`config.mk`:
```
export PLATFORM = ihp-sg13g2
export DESIGN_NAME = lvds_tx_sched
export DESIGN_NICKNAME = d
export VERILOG_FILES = /design/src/rtl/lvds_pkg.sv /design/src/rtl/lvds_gap_timer.sv /design/src/rtl/lvds_tx_sched.sv
export SDC_FILE = /design/constraint.sdc
export NUM_CORES = 1
export LEC_CHECK = 0
export ABC_CLOCK_PERIOD_IN_PS = 1490
export BUFFER_PORTS_ARGS = -buffer_cell sg13g2_buf_2
export CORE_ASPECT_RATIO = 2
export CORE_MARGIN = 25
export CORE_UTILIZATION = 51
export CTS_CLUSTER_SIZE = 4
export DETAILED_ROUTE_END_ITERATION = 8
export PLACE_DENSITY_LB_ADDON = 0.3
export SLEW_MARGIN = 15
export SYNTH_ARGS = -nofsm -noshare
export SYNTH_HDL_FRONTEND = slang
export SYNTH_HIERARCHICAL = 1
export SYNTH_SLANG_ARGS = --single-unit
```
`constraint.sdc`:
```
create_clock -name clk -period 1.49 [get_ports clk]
set_input_delay 0.2235 -clock clk [delete_from_list [all_inputs] [get_ports clk]]
set_output_delay 0.2235 -clock clk [all_outputs]
set_load 0.01 [all_outputs]
```
`src/rtl/lvds_pkg.sv`:
```
// Shared types, default patterns and CRC-8 helper for the LVDS transmit scheduler.
package lvds_pkg;

    typedef enum logic [2:0] {
        StIdle,
        StPre,
        StSync,
        StFetch,
        StLoad,
        StSend,
        StCrc,
        StGap
    } state_e;

    localparam logic [7:0] PRE_PAT_DEF  = 8'h55;
    localparam logic [7:0] SYNC_PAT_DEF = 8'hD5;
    localparam logic [7:0] CRC8_POLY    = 8'h07;

    // One byte of CRC-8, MSB-first, no reflection.
    function automatic logic [7:0] crc8_byte(input logic [7:0] crc, input logic [7:0] data);
        logic [7:0] c;
        c = crc ^ data;
        for (int i = 0; i < 8; i++) begin
            if (c[7]) begin
                c = {c[6:0], 1'b0} ^ CRC8_POLY;
            end else begin
                c = {c[6:0], 1'b0};
            end
        end
        return c;
    endfunction

endpackage

```
`src/rtl/lvds_gap_timer.sv`:
```
// Loadable down-counter; done is high while the count is zero.
module lvds_gap_timer #(
    parameter int unsigned W = 8
) (
    input  logic         clk,
    input  logic         reset,
    input  logic         load,
    input  logic [W-1:0] load_val,
    output logic         done
);

    logic [W-1:0] cnt_q;

    always_ff @(posedge clk or posedge reset) begin
        if (reset) begin
            cnt_q <= '0;
        end else if (load) begin
            cnt_q <= load_val;
        end else if (cnt_q != '0) begin
            cnt_q <= cnt_q - 1'b1;
        end
    end

    assign done = (cnt_q == '0);

endmodule

```
`src/rtl/lvds_tx_sched.sv`:
```
// LVDS transmit packet scheduler: preamble, sync, buffered payload, optional CRC-8, gap.
// Optional trailing CRC byte is enabled by defining LVDS_TX_CRC_EN.
module lvds_tx_sched
    import lvds_pkg::*;
#(
    parameter int unsigned ADDR_W    = 8,
    parameter int unsigned PRE_BYTES = 4,
    parameter logic [7:0]  PRE_PAT   = PRE_PAT_DEF,
    parameter logic [7:0]  SYNC_PAT  = SYNC_PAT_DEF
) (
    input  logic              clk,
    input  logic              reset,
    input  logic              cfg_tx_en,
    input  logic [7:0]        cfg_pkt_len,
    input  logic [7:0]        cfg_gap,
    output logic              buf_rd_en,
    output logic [ADDR_W-1:0] buf_rd_addr,
    input  logic [7:0]        buf_rd_data,
    output logic              ser_valid,
    output logic [7:0]        ser_data,
    input  logic              ser_ready,
    output logic              lvds_en,
    output logic              busy,
    output logic              pkt_done,
    output logic              tx_abort,
    output logic [15:0]       pkt_count
);

    state_e      state_q, state_d;
    logic [7:0]  idx_q, idx_d;
    logic [3:0]  pre_cnt_q, pre_cnt_d;
    logic [7:0]  len_q, len_d;
    logic [7:0]  gap_q, gap_d;
    logic [7:0]  data_q, data_d;
    logic [15:0] count_q, count_d;
    logic        done_q, done_d;
    logic        abort_q, abort_d;
`ifdef LVDS_TX_CRC_EN
    logic [7:0]  crc_q, crc_d;
`endif

    logic xfer;
    logic start;
    logic gap_load;
    logic gap_done;
    logic pre_last;
    logic last_byte;

    lvds_gap_timer #(
        .W(8)
    ) u_gap_timer (
        .clk     (clk),
        .reset   (reset),
        .load    (gap_load),
        .load_val(gap_q),
        .done    (gap_done)
    );

    assign xfer      = ser_valid & ser_ready;
    assign pre_last  = (pre_cnt_q == 4'(PRE_BYTES - 1));
    assign last_byte = ((idx_q + 8'd1) == len_q);

    always_comb begin
        state_d   = state_q;
        idx_d     = idx_q;
        pre_cnt_d = pre_cnt_q;
        len_d     = len_q;
        gap_d     = gap_q;
        data_d    = data_q;
        count_d   = count_q;
        done_d    = 1'b0;
        abort_d   = 1'b0;
        gap_load  = 1'b0;
        start     = 1'b0;
`ifdef LVDS_TX_CRC_EN
        crc_d     = crc_q;
`endif
        case (state_q)
            StIdle: begin
                if (cfg_tx_en && (cfg_pkt_len != 8'd0)) begin
                    start = 1'b1;
                end
            end
            StPre: begin
                if (xfer) begin
                    if (!cfg_tx_en) begin
                        abort_d = 1'b1;
                    end else if (pre_last) begin
                        state_d   = StSync;
                        pre_cnt_d = 4'd0;
                    end else begin
                        pre_cnt_d = pre_cnt_q + 4'd1;
                    end
                end
            end
            StSync: begin
                if (xfer) begin
                    if (!cfg_tx_en) begin
                        abort_d = 1'b1;
                    end else begin
                        state_d = StFetch;
                    end
                end
            end
            StFetch: begin
                if (!cfg_tx_en) begin
                    abort_d = 1'b1;
                end else begin
                    state_d = StLoad;
                end
            end
            StLoad: begin
                // Read data is valid in this cycle; hold it for the whole handshake.
                data_d  = buf_rd_data;
                state_d = StSend;
            end
            StSend: begin
                if (xfer) begin
                    idx_d = idx_q + 8'd1;
`ifdef LVDS_TX_CRC_EN
                    crc_d = crc8_byte(crc_q, data_q);
                    if (!cfg_tx_en) begin
                        abort_d = 1'b1;
                    end else if (last_byte) begin
                        state_d = StCrc;
                    end else begin
                        state_d = StFetch;
                    end
`else
                    // A transferred final byte completes the packet even if TX_EN just fell.
                    if (last_byte) begin
                        done_d = 1'b1;
                    end else if (!cfg_tx_en) begin
                        abort_d = 1'b1;
                    end else begin
                        state_d = StFetch;
                    end
`endif
                end
            end
`ifdef LVDS_TX_CRC_EN
            StCrc: begin
                if (xfer) begin
                    done_d = 1'b1;
                end
            end
`endif
            StGap: begin
                if (gap_done) begin
                    if (cfg_tx_en && (cfg_pkt_len != 8'd0)) begin
                        start = 1'b1;
                    end else begin
                        state_d = StIdle;
                    end
                end
            end
            default: begin
                state_d = StIdle;
            end
        endcase

        if (start) begin
            state_d   = StPre;
            len_d     = cfg_pkt_len;
            gap_d     = cfg_gap;
            idx_d     = 8'd0;
            pre_cnt_d = 4'd0;
`ifdef LVDS_TX_CRC_EN
            crc_d     = 8'd0;
`endif
        end
        if (abort_d) begin
            state_d = StIdle;
        end
        if (done_d) begin
            state_d  = StGap;
            gap_load = 1'b1;
            count_d  = count_q + 16'd1;
        end
    end

    always_ff @(posedge clk or posedge reset) begin
        if (reset) begin
            state_q   <= StIdle;
            idx_q     <= 8'd0;
            pre_cnt_q <= 4'd0;
            len_q     <= 8'd0;
            gap_q     <= 8'd0;
            data_q    <= 8'd0;
            count_q   <= 16'd0;
            done_q    <= 1'b0;
            abort_q   <= 1'b0;
`ifdef LVDS_TX_CRC_EN
            crc_q     <= 8'd0;
`endif
        end else begin
            state_q   <= state_d;
            idx_q     <= idx_d;
            pre_cnt_q <= pre_cnt_d;
            len_q     <= len_d;
            gap_q     <= gap_d;
            data_q    <= data_d;
            count_q   <= count_d;
            done_q    <= done_d;
            abort_q   <= abort_d;
`ifdef LVDS_TX_CRC_EN
            crc_q     <= crc_d;
`endif
        end
    end

    always_comb begin
        ser_data = 8'h00;
        case (state_q)
            StPre:   ser_data = PRE_PAT;
            StSync:  ser_data = SYNC_PAT;
            StSend:  ser_data = data_q;
`ifdef LVDS_TX_CRC_EN
            StCrc:   ser_data = crc_q;
`endif
            default: ser_data = 8'h00;
        endcase
    end

    // Decoded from state so an asynchronous reset drops them immediately.
`ifdef LVDS_TX_CRC_EN
    assign ser_valid = (state_q == StPre) || (state_q == StSync) || (state_q == StSend) ||
                       (state_q == StCrc);
`else
    assign ser_valid = (state_q == StPre) || (state_q == StSync) || (state_q == StSend);
`endif
    assign lvds_en     = (state_q != StIdle) && (state_q != StGap);
    assign busy        = (state_q != StIdle);
    assign buf_rd_en   = (state_q == StFetch);
    assign buf_rd_addr = ADDR_W'(idx_q);
    assign pkt_done    = done_q;
    assign tx_abort    = abort_q;
    assign pkt_count   = count_q;

endmodule

```
# Word level (Yosys, flattened, before mapping)
# Cells that the tools add are included.
dict set report op_classes {
  n_addsub 4
  eq_ne 19
  n_mux 37
  bitwise_logic 1
  n_reduce_logical 18
}
# op count
set op_table {}
lappend op_table {{$mux W8} 5}
lappend op_table {{$ne A5 B5 Y1 const B} 8}
lappend op_table {{$mux W3} 13}
lappend op_table {{$pmux W8 S3} 1}
lappend op_table {{$pmux W3 S7} 1}
lappend op_table {{$mux W4} 5}
lappend op_table {{$add A16 B1 Y16 const B} 1}
lappend op_table {{$reduce_bool A8 Y1} 2}
lappend op_table {{$mux W1} 10}
lappend op_table {{$reduce_and A10 Y1} 1}
lappend op_table {{$reduce_bool A2 Y1} 5}
lappend op_table {{$eq A3 B3 Y1 const B} 3}
lappend op_table {{$add A8 B1 Y8 const B} 1}
lappend op_table {{$eq A8 B8 Y1} 1}
lappend op_table {{$logic_not A8 Y1} 1}
lappend op_table {{$sub A8 B1 Y8 const B} 1}
lappend op_table {{$eq A3 B2 Y1 const B} 2}
lappend op_table {{$ne A5 B2 Y1 const B} 1}
lappend op_table {{$add A4 B1 Y4 const B} 1}
lappend op_table {{$eq A4 B2 Y1 const B} 1}
lappend op_table {{$ne A4 B4 Y1 const B} 1}
lappend op_table {{$eq A3 B1 Y1 const B} 1}
lappend op_table {{$logic_not A3 Y1} 1}
lappend op_table {{$ne A3 B3 Y1 const B} 1}
lappend op_table {{9 further kinds} 11}
dict set report totals {
  regBits 65
  in_bits 28
  out_inout_bits 38
  wordCells 89
}

# Longest topological paths before layout
# Gate-level depths: netlist of run 1.
dict set report logic_depth {
  word_depth 9
  ltp_mapped 11
  ltp_nobuf 8
}

# By module
# Netlist of run 1, hierarchy kept.
# mod instances cells_per_inst area_per_inst_um2 seq_area_each_um2
set modules_own_cells {}
lappend modules_own_cells {lvds_tx_sched 1 280 5252.7 2792.4}
lappend modules_own_cells {lvds_gap_timer 1 55 863.6 391.9}

# Worst setup path before layout of run 1
# OpenSTA, ideal clock, no wires.
dict set report synth_timing {
  path_kind {flip-flop to flip-flop}
  startpoint {register idx_q[2], in the netlist buf_rd_addr[2]}
  endpoint {register u_gap_timer.cnt_q[2]}
  setup_time_ns 0.117
  arrival_time_ns 1.480
  required_ns 1.373
  slack_ns -0.107
  stages_incl_launch_ff 11
  cell_sequence {dfrbpq_1 -> buf_8 -> and4_2 -> and3_1 -> buf_8 -> o21ai_1 -> a221oi_1 -> buf_2 -> buf_2 -> buf_1 -> a21o_1}
}
dict set report synth_between {
  elab_chain_len 7
  elab_cells_between_ends 8
}
# element line_no
set synth_lines {}
lappend synth_lines {{start: declaration} lvds_tx_sched.sv:30} ;# logic [7:0] idx_q, idx_d;
lappend synth_lines {{start signal: assignment} lvds_tx_sched.sv:198} ;# idx_q <= idx_d;
lappend synth_lines {{$add A8 B1 Y8 *} lvds_tx_sched.sv:61} ;# assign last_byte = ((idx_q + 8'd1) == len_q);
lappend synth_lines {{$eq A8 B8 Y1 *} lvds_tx_sched.sv:61}
lappend synth_lines {{$mux W1 *} lvds_tx_sched.sv:131} ;# if (last_byte) begin
lappend synth_lines {{$mux W1 *} lvds_tx_sched.sv:118} ;# if (xfer) begin
lappend synth_lines {{$mux W1 *} lvds_tx_sched.sv:78} ;# case (state_q)
lappend synth_lines {{named net done_d} lvds_tx_sched.sv:36} ;# logic done_q, done_d;
lappend synth_lines {{$mux W1 *} lvds_tx_sched.sv:175} ;# if (done_d) begin
lappend synth_lines {{$mux W8 / $reduce_bool A2 Y1 (equally long branches)} n/a}
lappend synth_lines {{end signal: assignment} lvds_gap_timer.sv:18} ;# cnt_q <= load_val;
lappend synth_lines {{end signal: assignment} lvds_gap_timer.sv:20} ;# cnt_q <= cnt_q - 1'b1;
lappend synth_lines {{end: declaration} lvds_gap_timer.sv:12} ;# logic [W-1:0] cnt_q;
# The timed path passes the listed nets; every way through them passes the cells marked *.
# A chain may end at the register's enable or synchronous reset.

# Worst setup path after layout of run 1
dict set report layout_timing {
  startpoint {register idx_q[0], in the netlist buf_rd_addr[0]}
  endpoint {register u_gap_timer.cnt_q[2]}
}
dict set report layout_between {
  elab_chain_len 7
  elab_cells_between_ends 8
}
# element line_no
set layout_lines {}
lappend layout_lines {{$add A8 B1 Y8 *} lvds_tx_sched.sv:61}
lappend layout_lines {{$eq A8 B8 Y1 *} lvds_tx_sched.sv:61}
lappend layout_lines {{$mux W1 *} lvds_tx_sched.sv:131}
lappend layout_lines {{$mux W1 *} lvds_tx_sched.sv:118}
lappend layout_lines {{$mux W1 *} lvds_tx_sched.sv:78}
lappend layout_lines {{$mux W1 *} lvds_tx_sched.sv:175}
lappend layout_lines {{$mux W8 / $reduce_bool A2 Y1 (equally long branches)} n/a}
# Mark *: on every way between the ends. The rest lies on a longest branch, timed or not.

==> results.sh, run 1 <==
export IMPL_synthTopCellsByArea="dfrbpq_1, mux2_1, xnor2_1, o21ai_1, nand2_1"
export IMPL_drive_gt1_share_pct=26.1
export IMPL_finalSetupViolCount=0
export IMPL_yosysUniqueCellTypes=33
export IMPL_drv_fanout=1
export IMPL_layout_setup_ws_ns=0.00798
export IMPL_grt_pass1_wl_um=19600
export IMPL_yosys_warnings=4
export IMPL_clock_sinks=65
export IMPL_clk_latency_ns=0.29
export IMPL_dp_cells=428
export IMPL_core_rowCount=40
export IMPL_htreeDepth=4
export IMPL_arrival_ns=1.66
export IMPL_cts_made_buffers=17
export IMPL_io_pins=66
export IMPL_yosysTopAreaCellShare_pct=52.1
export IMPL_die_area_um2=26100
export IMPL_n_antenna_cell=0
export IMPL_clockBufferDepth=2
export IMPL_cp_start_kind="register"
export IMPL_drc_errors=0
export IMPL_grt_antenna_before_repair=0
export IMPL_fp_coreArea_um2=11600
export IMPL_outcome="finished, violations left"
export IMPL_die_x_um=127
export IMPL_crit_type="register to register"
export IMPL_netlist_top_cells_count="dfrbpq_1, o21ai_1, nand2_1"
export IMPL_initial_core_util_pct=52.7
export IMPL_p_total_uw=7220
export IMPL_drv_slew=0
export IMPL_worst_ep_required_time_ns=1.66
export IMPL_period_minus_slack_ns=1.48
export IMPL_ctsHoldBuffers=0
export IMPL_leakagePower_uw=0.290
export IMPL_instances_no_fill=476
export IMPL_via_count=2885
export IMPL_syn2layout_area_growth_pct=30.4
export IMPL_hpwl_um=9730
export IMPL_numPortBuffers=65
export IMPL_clk_pin_slew_worst_paths_ns=0.03
export IMPL_synth_cells=335
export IMPL_synth_fp_nets=363
export IMPL_cp_end_kind="register"
export IMPL_seq_area_frac_synth_pct=52.1
export IMPL_hold_viol=0
export IMPL_vdd_drop_max_uv=7320
export IMPL_grt_setup_unrepaired="true"
export IMPL_relSlewSlack_pct=83.2
export IMPL_cts_root_buf="buf_8"
export IMPL_ant_nets=0
export IMPL_timing_final_crit_share_pct=99.5
export IMPL_drt_iter0_markers=186
export IMPL_fmax_mhz=675
export IMPL_worst_pin_slew_ns=0.422
export IMPL_overflow=0
export IMPL_grt_start_max_net_pins=17
export IMPL_cp_max_fo=8
export IMPL_viasPerCell=6.06
export IMPL_fin_setup_tns_ns=0
export IMPL_grt_pass1_vias=2863
export IMPL_pre_cts_ws_ns=-0.0664
export IMPL_fin_worst_skew_ns=0.00833
export IMPL_cts_tree="built"
export IMPL_holdCritPathClass="input port to register"
export IMPL_dieHeight_um=205
export IMPL_yosysMostFrequentCell="dfrbpq_1"
export IMPL_power_density_nw_per_um2=906
export IMPL_hold_ws_ns=0.116
export IMPL_violations="fanout limit"
export IMPL_routed_wl_um=12600
export IMPL_place_congestion=0.515
export IMPL_synth_seq_cells=65
export IMPL_nNetsFinal=491
export IMPL_tap_cell_count=0
export IMPL_drtPass1Iterations=5
export IMPL_grt_use_total_pct=6.95
export IMPL_mappedNetlistArea_um2=6120
export IMPL_cap_violations=0
export IMPL_yosysTopAreaCell="dfrbpq_1"
export IMPL_syn_avg_cell_area_um2=18.3
export IMPL_wire_per_inst_um=26.5
export IMPL_synth_flop_cell="dfrbpq_1"
==> worst paths after layout <==
check / slack, ns / depth (start not counted) / from / to
max: 0.008 / 8 / buf_rd_addr[0] / u_gap_timer/cnt_q[2]
max reg2reg: 0.008 / 8 / buf_rd_addr[0] / u_gap_timer/cnt_q[2]
max in group asynchronous: 0.80 / 4 / reset / data_q[3]
min: 0.12 / 3 / cfg_pkt_len[4] / len_q[4]
min in group asynchronous: 0.33 / 2 / reset / pkt_count[9]
min reg2reg: 0.27 / 1 / pkt_count[15] / pkt_count[15]
==> routing by layer <==
metal   global-route usage (%)  wire length (um)
Metal2                    19.8              7490
Metal3                    9.11              4740
Metal4                  0.0883               394
Metal5                       0                 0
==> what timing repair did <==
item / CTS / global route
setup buffers: 3 / 13
pin swaps: 2 / 12
gates resized for setup: 5 / 25
endpoints found under the setup margin: 19 / 30
==> sequential cells by signal, indices dropped and copies added, names as in the netlist <==
| register | flops |
|---|---|
| buf_rd_addr | 8 |
| len_q | 8 |
| tx_abort | 1 |
| pre_cnt_q | 4 |
| u_gap_timer/cnt_q | 8 |
| gap_q | 8 |
| pkt_done | 1 |
| pkt_count | 16 |
| state_q | 3 |
| data_q | 8 |
==> per-stage QoR <==
| stage | util [%] | cell area, um^2 |
|---|---|---|
| 4_1_cts | 66.9 | 7760 |
| 5_1_grt | 68.7 | 7970 |
| 3_3_place_gp | 59.4 | 6900 |
| 3_5_place_dp | 59.4 | 6900 |
| 2_1_floorplan | - | 6140 |
| 6_report | 68.7 | 7970 |
==> report_power, final <==
group | internal (uW) | total [uW] | switching (uW)
combinational | 837 | 1640 | 806
clock | 1630 | 2280 | 646
sequential | 3050 | 3300 | 249
==> final cells by class <==
class                      count  area [um^2]
clock buffer                  17          749
sequential                    65         3190
timing repair buffer         122         1130
inverter                      13         70.8
clock inverter                15         81.6
fill                         549         3640
multi-input combinational    244         2750
==> worst max-delay path: stages (launching register included) <==
cell	delay [ns]
dfrbpq_2	0.22
and4_2	0.20
and3_1	0.14
o21ai_1	0.09
a221oi_1	0.25
buf_2	0.18
buf_8	0.10
a221oi_1	0.04
a21o_1	0.13
==> logic make-up (layout without fill, tap and decap cells) <==
logic type | Yosys count | after routing | share of synthesized area, %
and+or+nand+nor | 132 | 132 | 20.3
DFF | 65 | 65 | 52.1
AOI/OAI and AO/OA | 56 | 56 | 9.28
xor gates and xnor gates | 31 | 31 | 7.36
buffers and inverters | 26 | 167 | 3.56
muxes | 25 | 25 | 7.42
==> cell usage in the layout, fill, tap and decap left out, types with 6 or more instances in the layout <==
master	instances
a221oi_1	8
nand2b_1	8
and3_1	6
buf_8	6
buf_16	16
buf_2	80
inv_1	28
dfrbpq_1	60
nor3_1	6
mux2_1	25
and2_1	11
nand2_1	25
o21ai_1	31
xor2_1	7
or4_1	6
nor2_1	14
a21oi_1	11
buf_1	35
nor2b_1	6
nand3_1	18
xnor2_1	24
(Power assumes the default switching activity.)
==> inputs of run 2 (changes only) <==
REMOVE_ABC_BUFFERS = 1   (was unset)
==> run 2 against run 1 <==
Against the previous run: the run still ends with fanout limit unresolved; worst setup slack better by 0.013 ns; hold slack worse by 0.012 ns; critical path depth stayed put; register-to-register slack hardly changed; combinational power hardly changed; total power is 0.56% lower; sequential share of layout area hardly changed; core utilization is 0.062 points higher; die area stayed put.
==> results.sh, run 2 (synthesized netlist as in run 1, its figures left out) <==
export IMPL_place_congestion=0.509
export IMPL_hold_end="len_q[4]"
export IMPL_ant_nets=0
export IMPL_cpPeakStageDelay_ns=0.21
export IMPL_cts_made_buffers=17
export IMPL_p_total_uw=7180
export IMPL_drt_metal2_wl_um=7640
export IMPL_top_layer="Metal4"
export IMPL_grt_setup_unrepaired="true"
export IMPL_dieHeight_um=205
export IMPL_grt_pass1_wl_um=20200
export IMPL_path_delay_family="simple AND/OR/NAND/NOR gates"
export IMPL_timing_final_crit_share_pct=98.6
export IMPL_cp_max_fo=7
export IMPL_routed_wl_um=13100
export IMPL_arrival_ns=1.64
export IMPL_viasPerCell=6.00
export IMPL_worst_ep_required_time_ns=1.66
export IMPL_vdd_drop_max_uv=6400
export IMPL_drv_fanout=1
export IMPL_drc_errors=0
export IMPL_violations="fanout limit"
export IMPL_io_pins=66
export IMPL_initial_core_util_pct=52.7
export IMPL_period_minus_slack_ns=1.47
export IMPL_die_area_um2=26100
export IMPL_fp_coreArea_um2=11600
export IMPL_grt_start_max_net_pins=17
export IMPL_path_buf_inv=2
export IMPL_holdCritPathClass="input port to register"
export IMPL_hold_ws_ns=0.105
export IMPL_wl_metal3_um=4740
export IMPL_cp_end_kind="register"
export IMPL_grt_antenna_before_repair=0
export IMPL_stdcell_area_um2=7980
export IMPL_numPortBuffers=65
export IMPL_final_common_cell="buf_2"
export IMPL_crit_type="register to register"
export IMPL_wire_per_inst_um=27.1
export IMPL_hold_path_depth=3
export IMPL_reg2reg_from="buf_rd_addr[1]"
export IMPL_cts_root_buf="buf_8"
export IMPL_n_antenna_cell=0
export IMPL_cp_slowest_cell="dfrbpq_2"
export IMPL_min_from="cfg_pkt_len[4]"
export IMPL_fmax_mhz=681
export IMPL_wl_metal4_um=722
export IMPL_relSlewSlack_pct=81.5
export IMPL_via_count=2903
export IMPL_cp_cell_sequence="and4_2, and3_1, o21ai_1, a221oi_1, buf_4, buf_8, nand3_1, xnor2_1"
export IMPL_outcome="finished, violations left"
export IMPL_drt_iter0_markers=214
export IMPL_cap_violations=0
export IMPL_clockBufferDepth=2
export IMPL_r2r_end="pkt_count[5]"
export IMPL_drive_gt1_share_pct=22.7
export IMPL_cts_tree="built"
export IMPL_core_rowCount=40
export IMPL_power_density_nw_per_um2=900
export IMPL_reg2reg_depth=8
export IMPL_r2r_setup_slack_ns=0.02
export IMPL_overflow=0
export IMPL_tap_cell_count=0
export IMPL_fillers=567
export IMPL_placed_cell_area_um2=7000
export IMPL_final_cell_mix="buf_2, dfrbpq_1, buf_1, o21ai_1"
export IMPL_ctsHoldBuffers=0
export IMPL_finalSetupViolCount=0
export IMPL_worst_pin_slew_ns=0.463
export IMPL_die_x_um=127
export IMPL_largest_register_ffs=16
export IMPL_leakagePower_uw=0.285
export IMPL_drtPass1Iterations=4
export IMPL_fin_worst_skew_ns=0.0101
export IMPL_multi_input_area_um2=2740
export IMPL_drv_slew=0
export IMPL_nNetsFinal=499
export IMPL_grt_pass1_vias=2962
export IMPL_seq_area_um2=3190
export IMPL_grt_use_total_pct=7.25
export IMPL_clock_sinks=65
export IMPL_clk_latency_ns=0.30
export IMPL_hpwl_um=10400
export IMPL_htreeDepth=4
export IMPL_syn2layout_area_growth_pct=30.5
export IMPL_cp_start_kind="register"
export IMPL_fin_setup_tns_ns=0
export IMPL_hold_viol=0
export IMPL_clk_pin_slew_worst_paths_ns=0.03
run 2: cell count changes in the layout (fill, tap and decap cells not counted), sizes merged:
| cell | delta |
|---|---|
| buf | +8 |
run 2: metal layers:
layer   GRT usage (%)  vias to the layer above
Metal1              -                     1518
Metal2           20.8                     1311
Metal4              0                        0
Metal5              0                        -
Metal3           9.39                       74
run 2: timing repair:
item | in CTS | in global routing
setup endpoints to repair | 9 | 51
resized for setup | 1 | 13
setup buffers | 2 | 11
pin swaps | 1 | 12
run 2: power breakdown:
| group | total [uW] | internal [uW] | switching, uW |
|---|---|---|---|
| Sequential | 3260 | 3050 | 206 |
| Combinational | 1630 | 818 | 816 |
| Clock | 2290 | 1630 | 658 |
| Total | 7180 | 5500 | 1680 |
run 2: how the worst max path moves through the flow:
stage	cells past startpoint	start	slack, ns	end
3_5_place_dp	9	buf_rd_addr[0]	-0.01	u_gap_timer/cnt_q[5]
3_3_place_gp	7	cfg_pkt_len[4]	0.04	state_q[0]
2_1_floorplan	6	buf_rd_addr[2]	-0.65	pkt_count[6]
6_report	8	buf_rd_addr[1]	0.02	pkt_count[5]
5_1_grt	9	buf_rd_addr[1]	-0.08	u_gap_timer/cnt_q[6]
4_1_cts	9	buf_rd_addr[0]	0.0008	u_gap_timer/cnt_q[6]
run 2: final cells by class:
type | count | share of cell area [%]
clock buffer | 17 | 9.39
clock inverter | 15 | 1.02
inverter | 13 | 0.887
multi-input combinational | 244 | 34.3
sequential | 65 | 40.0
timing repair buffer | 130 | 14.4
run 2: metrics by stage:
| step | setup WS (ns) | utilization [%] | instances |
|---|---|---|---|
| global placement | 0.0431 | 60.2 | 438 |
| finish | 0.0214 | 68.7 | 484 |
| CTS | 0.000825 | 67.6 | 473 |
| detailed placement | -0.0118 | 60.3 | 439 |
| floorplan | -0.654 | - | 322 |
| global route | -0.0820 | 68.7 | 484 |
run 2: worst min-delay path: stages:
cell	delay (ns)
buf_2	0.06
nand2_1	0.03
o21ai_1	0.04
==> inputs of run 3 (changes only) <==
--- a/config.mk
+++ b/config.mk
@@ -13,4 +13,5 @@
 export CTS_CLUSTER_SIZE = 4
 export DETAILED_ROUTE_END_ITERATION = 8
+export HOLD_SLACK_MARGIN = 0.08
 export PLACE_DENSITY_LB_ADDON = 0.3
 export REMOVE_ABC_BUFFERS = 1
==> constraint.sdc (replaced) <==
create_clock -name clk -period 1.49 [get_ports clk]
set_input_delay 0.2235 -clock clk [delete_from_list [all_inputs] [get_ports clk]]
set_output_delay 0.2235 -clock clk [all_outputs]
set_load 0.05 [all_outputs]
==> run 3 against run 2 <==
Against the previous run: the flow still finishes with violations (fanout limit); sequential share of layout area about the same; critical path type unchanged; largest cell class unchanged; worst setup slack got worse by 0.0077 ns; sequential cell count stayed put; core utilization increased by 0.063 points.
==> results.sh, run 3 (synthesized netlist as in run 1, its figures left out) <==
export IMPL_outcome="finished, violations left"
export IMPL_violations="fanout limit"
export IMPL_holdCritPathClass="input port to register"
export IMPL_cap_violations=0
export IMPL_drt_iter0_markers=202
export IMPL_dieHeight_um=205
export IMPL_cts_tree="built"
export IMPL_instances_no_fill=484
export IMPL_grt_pass1_wl_um=20200
export IMPL_pwr_share_comb_pct=25.8
export IMPL_cp_start_kind="register"
export IMPL_fmax_mhz=677
export IMPL_reg2reg_depth=8
export IMPL_worst_ep_required_time_ns=1.66
export IMPL_timing_final_crit_share_pct=99.1
export IMPL_r2r_setup_slack_ns=0.01
export IMPL_cp_end_kind="register"
export IMPL_p_total_uw=7480
export IMPL_largest_register_ffs=16
export IMPL_io_pins=66
export IMPL_syn2layout_area_growth_pct=30.6
export IMPL_fin_worst_skew_ns=0.0101
export IMPL_period_minus_slack_ns=1.48
export IMPL_grt_antenna_before_repair=0
export IMPL_reg2reg_from="buf_rd_addr[1]"
export IMPL_initial_core_util_pct=52.7
export IMPL_grt_pass1_vias=2965
export IMPL_numPortBuffers=65
export IMPL_cts_root_buf="buf_8"
export IMPL_cpPeakStageDelay_ns=0.21
export IMPL_finalSetupViolCount=0
export IMPL_tap_cell_count=0
export IMPL_clkPwrFrac_pct=30.6
export IMPL_nNetsFinal=499
export IMPL_htreeDepth=4
export IMPL_grt_use_total_pct=7.25
export IMPL_wl_metal4_um=624
export IMPL_wire_per_inst_um=27.2
export IMPL_r2r_end="pkt_count[5]"
export IMPL_drt_metal2_wl_um=7740
export IMPL_fp_coreArea_um2=11600
export IMPL_arrival_ns=1.64
export IMPL_drive_gt1_share_pct=22.9
export IMPL_drv_fanout=1
export IMPL_grt_setup_unrepaired="true"
export IMPL_overflow=0
export IMPL_clockBufferDepth=2
export IMPL_cp_max_fo=7
export IMPL_drc_errors=0
export IMPL_leakagePower_uw=0.284
export IMPL_viasPerCell=6.05
export IMPL_drv_slew=0
export IMPL_clock_sinks=65
export IMPL_internal_power_uw=5520
export IMPL_routed_wl_um=13200
export IMPL_cp_cell_sequence="and4_2, and3_1, o21ai_1, a221oi_1, buf_4, buf_8, nand3_1, xnor2_1"
export IMPL_wl_metal3_um=4810
export IMPL_hpwl_um=10400
export IMPL_n_antenna_cell=0
export IMPL_die_x_um=127
export IMPL_vdd_drop_max_uv=6460
export IMPL_via_count=2928
export IMPL_seqPwrFrac_pct=43.6
export IMPL_final_common_cell="buf_2"
export IMPL_final_cell_mix="buf_2, dfrbpq_1, buf_1, o21ai_1"
export IMPL_die_area_um2=26100
export IMPL_hold_viol=0
export IMPL_crit_end="pkt_count[5]"
export IMPL_cts_made_buffers=17
export IMPL_crit_type="register to register"
export IMPL_relSlewSlack_pct=81.4
export IMPL_critPathLaunch="buf_rd_addr[1]"
export IMPL_switching_share_pct=26.3
export IMPL_clk_pin_slew_worst_paths_ns=0.03
export IMPL_p_sw_uw=1970
export IMPL_grt_start_max_net_pins=17
export IMPL_worst_pin_slew_ns=0.465
export IMPL_cp_slowest_cell="dfrbpq_2"
export IMPL_core_rowCount=40
export IMPL_power_density_nw_per_um2=937
export IMPL_place_congestion=0.509
export IMPL_fin_setup_tns_ns=0
export IMPL_ant_nets=0
export IMPL_drtPass1Iterations=4
export IMPL_dp_cells=439
export IMPL_clk_latency_ns=0.30
export IMPL_ctsHoldBuffers=0
-- run 3: cell types whose count changed in the layout (fill, tap and decap cells not counted) --
cell / previous run / this run
buf_1: 51 / 50
buf_4: 1 / 2
-- run 3: final cells by class --
class,count,area (um^2)
clock buffers,17,749
multi-input cells,244,2740
clock inverters,15,81.6
repair buffers,130,1160
fillers,568,3620
inverters,13,70.8
flip-flops and latches,65,3190
-- run 3: timing repair --
action | CTS | global route
setup buffers | 2 | 11
gates resized for setup | 2 | 14
endpoints found under the setup margin | 12 | 51
pin swaps | 1 | 12
-- run 3: power groups by stage --
stage          logic (uW)  registers (uW)  clock network, uW
2_1_floorplan        1280            3300                  0
3_3_place_gp         1850            3270                  0
3_5_place_dp         1880            3280                  0
4_1_cts              1900            3260               2320
5_1_grt              2100            3310               2400
6_report             1930            3260               2290
-- run 3: routing by layer --
layer   GRT usage [%]  vias to the layer above  part of all wire [%]
Metal4              0                        0                   4.7
Metal2           20.9                     1338                    59
Metal5              0                        -                     0
Metal1              -                     1519                     -
Metal3           9.39                       71                    37
-- run 3: how the worst min path moves through the flow --
| stage | start | end | depth (start not counted) |
|---|---|---|---|
| global route | cfg_gap[5] | gap_q[5] | 2 |
| finish | cfg_pkt_len[4] | len_q[4] | 3 |
| detailed placement | pkt_count[15] | pkt_count[15] | 1 |
| floorplan | gap_q[0] | u_gap_timer/cnt_q[0] | 2 |
| global placement | gap_q[3] | u_gap_timer/cnt_q[3] | 2 |
| CTS | cfg_pkt_len[4] | len_q[4] | 3 |
-- run 3: worst max-delay path, delay by kind of cell, from the launching register on --
family                    cells  cell delay, ns
and+or+nand+nor               3            0.47
buffers and inverters         2            0.26
xor gates and xnor gates      1            0.13
DFF                           1            0.21
AOI/OAI and AO/OA             2            0.28
-- run 3: stage by stage --
stage | util (%) | hold slack, ns | instance area, um^2 | setup slack [ns]
after floorplan | - | 0.267 | 5970 | -0.814
after global placement | 60.2 | 0.275 | 6990 | 0.0431
after CTS | 67.6 | 0.0962 | 7850 | 0.000825
final | 68.8 | 0.105 | 7990 | 0.0137
after global routing | 68.8 | 0.0883 | 7990 | -0.0827
after detailed placement | 60.3 | 0.281 | 7000 | -0.0118
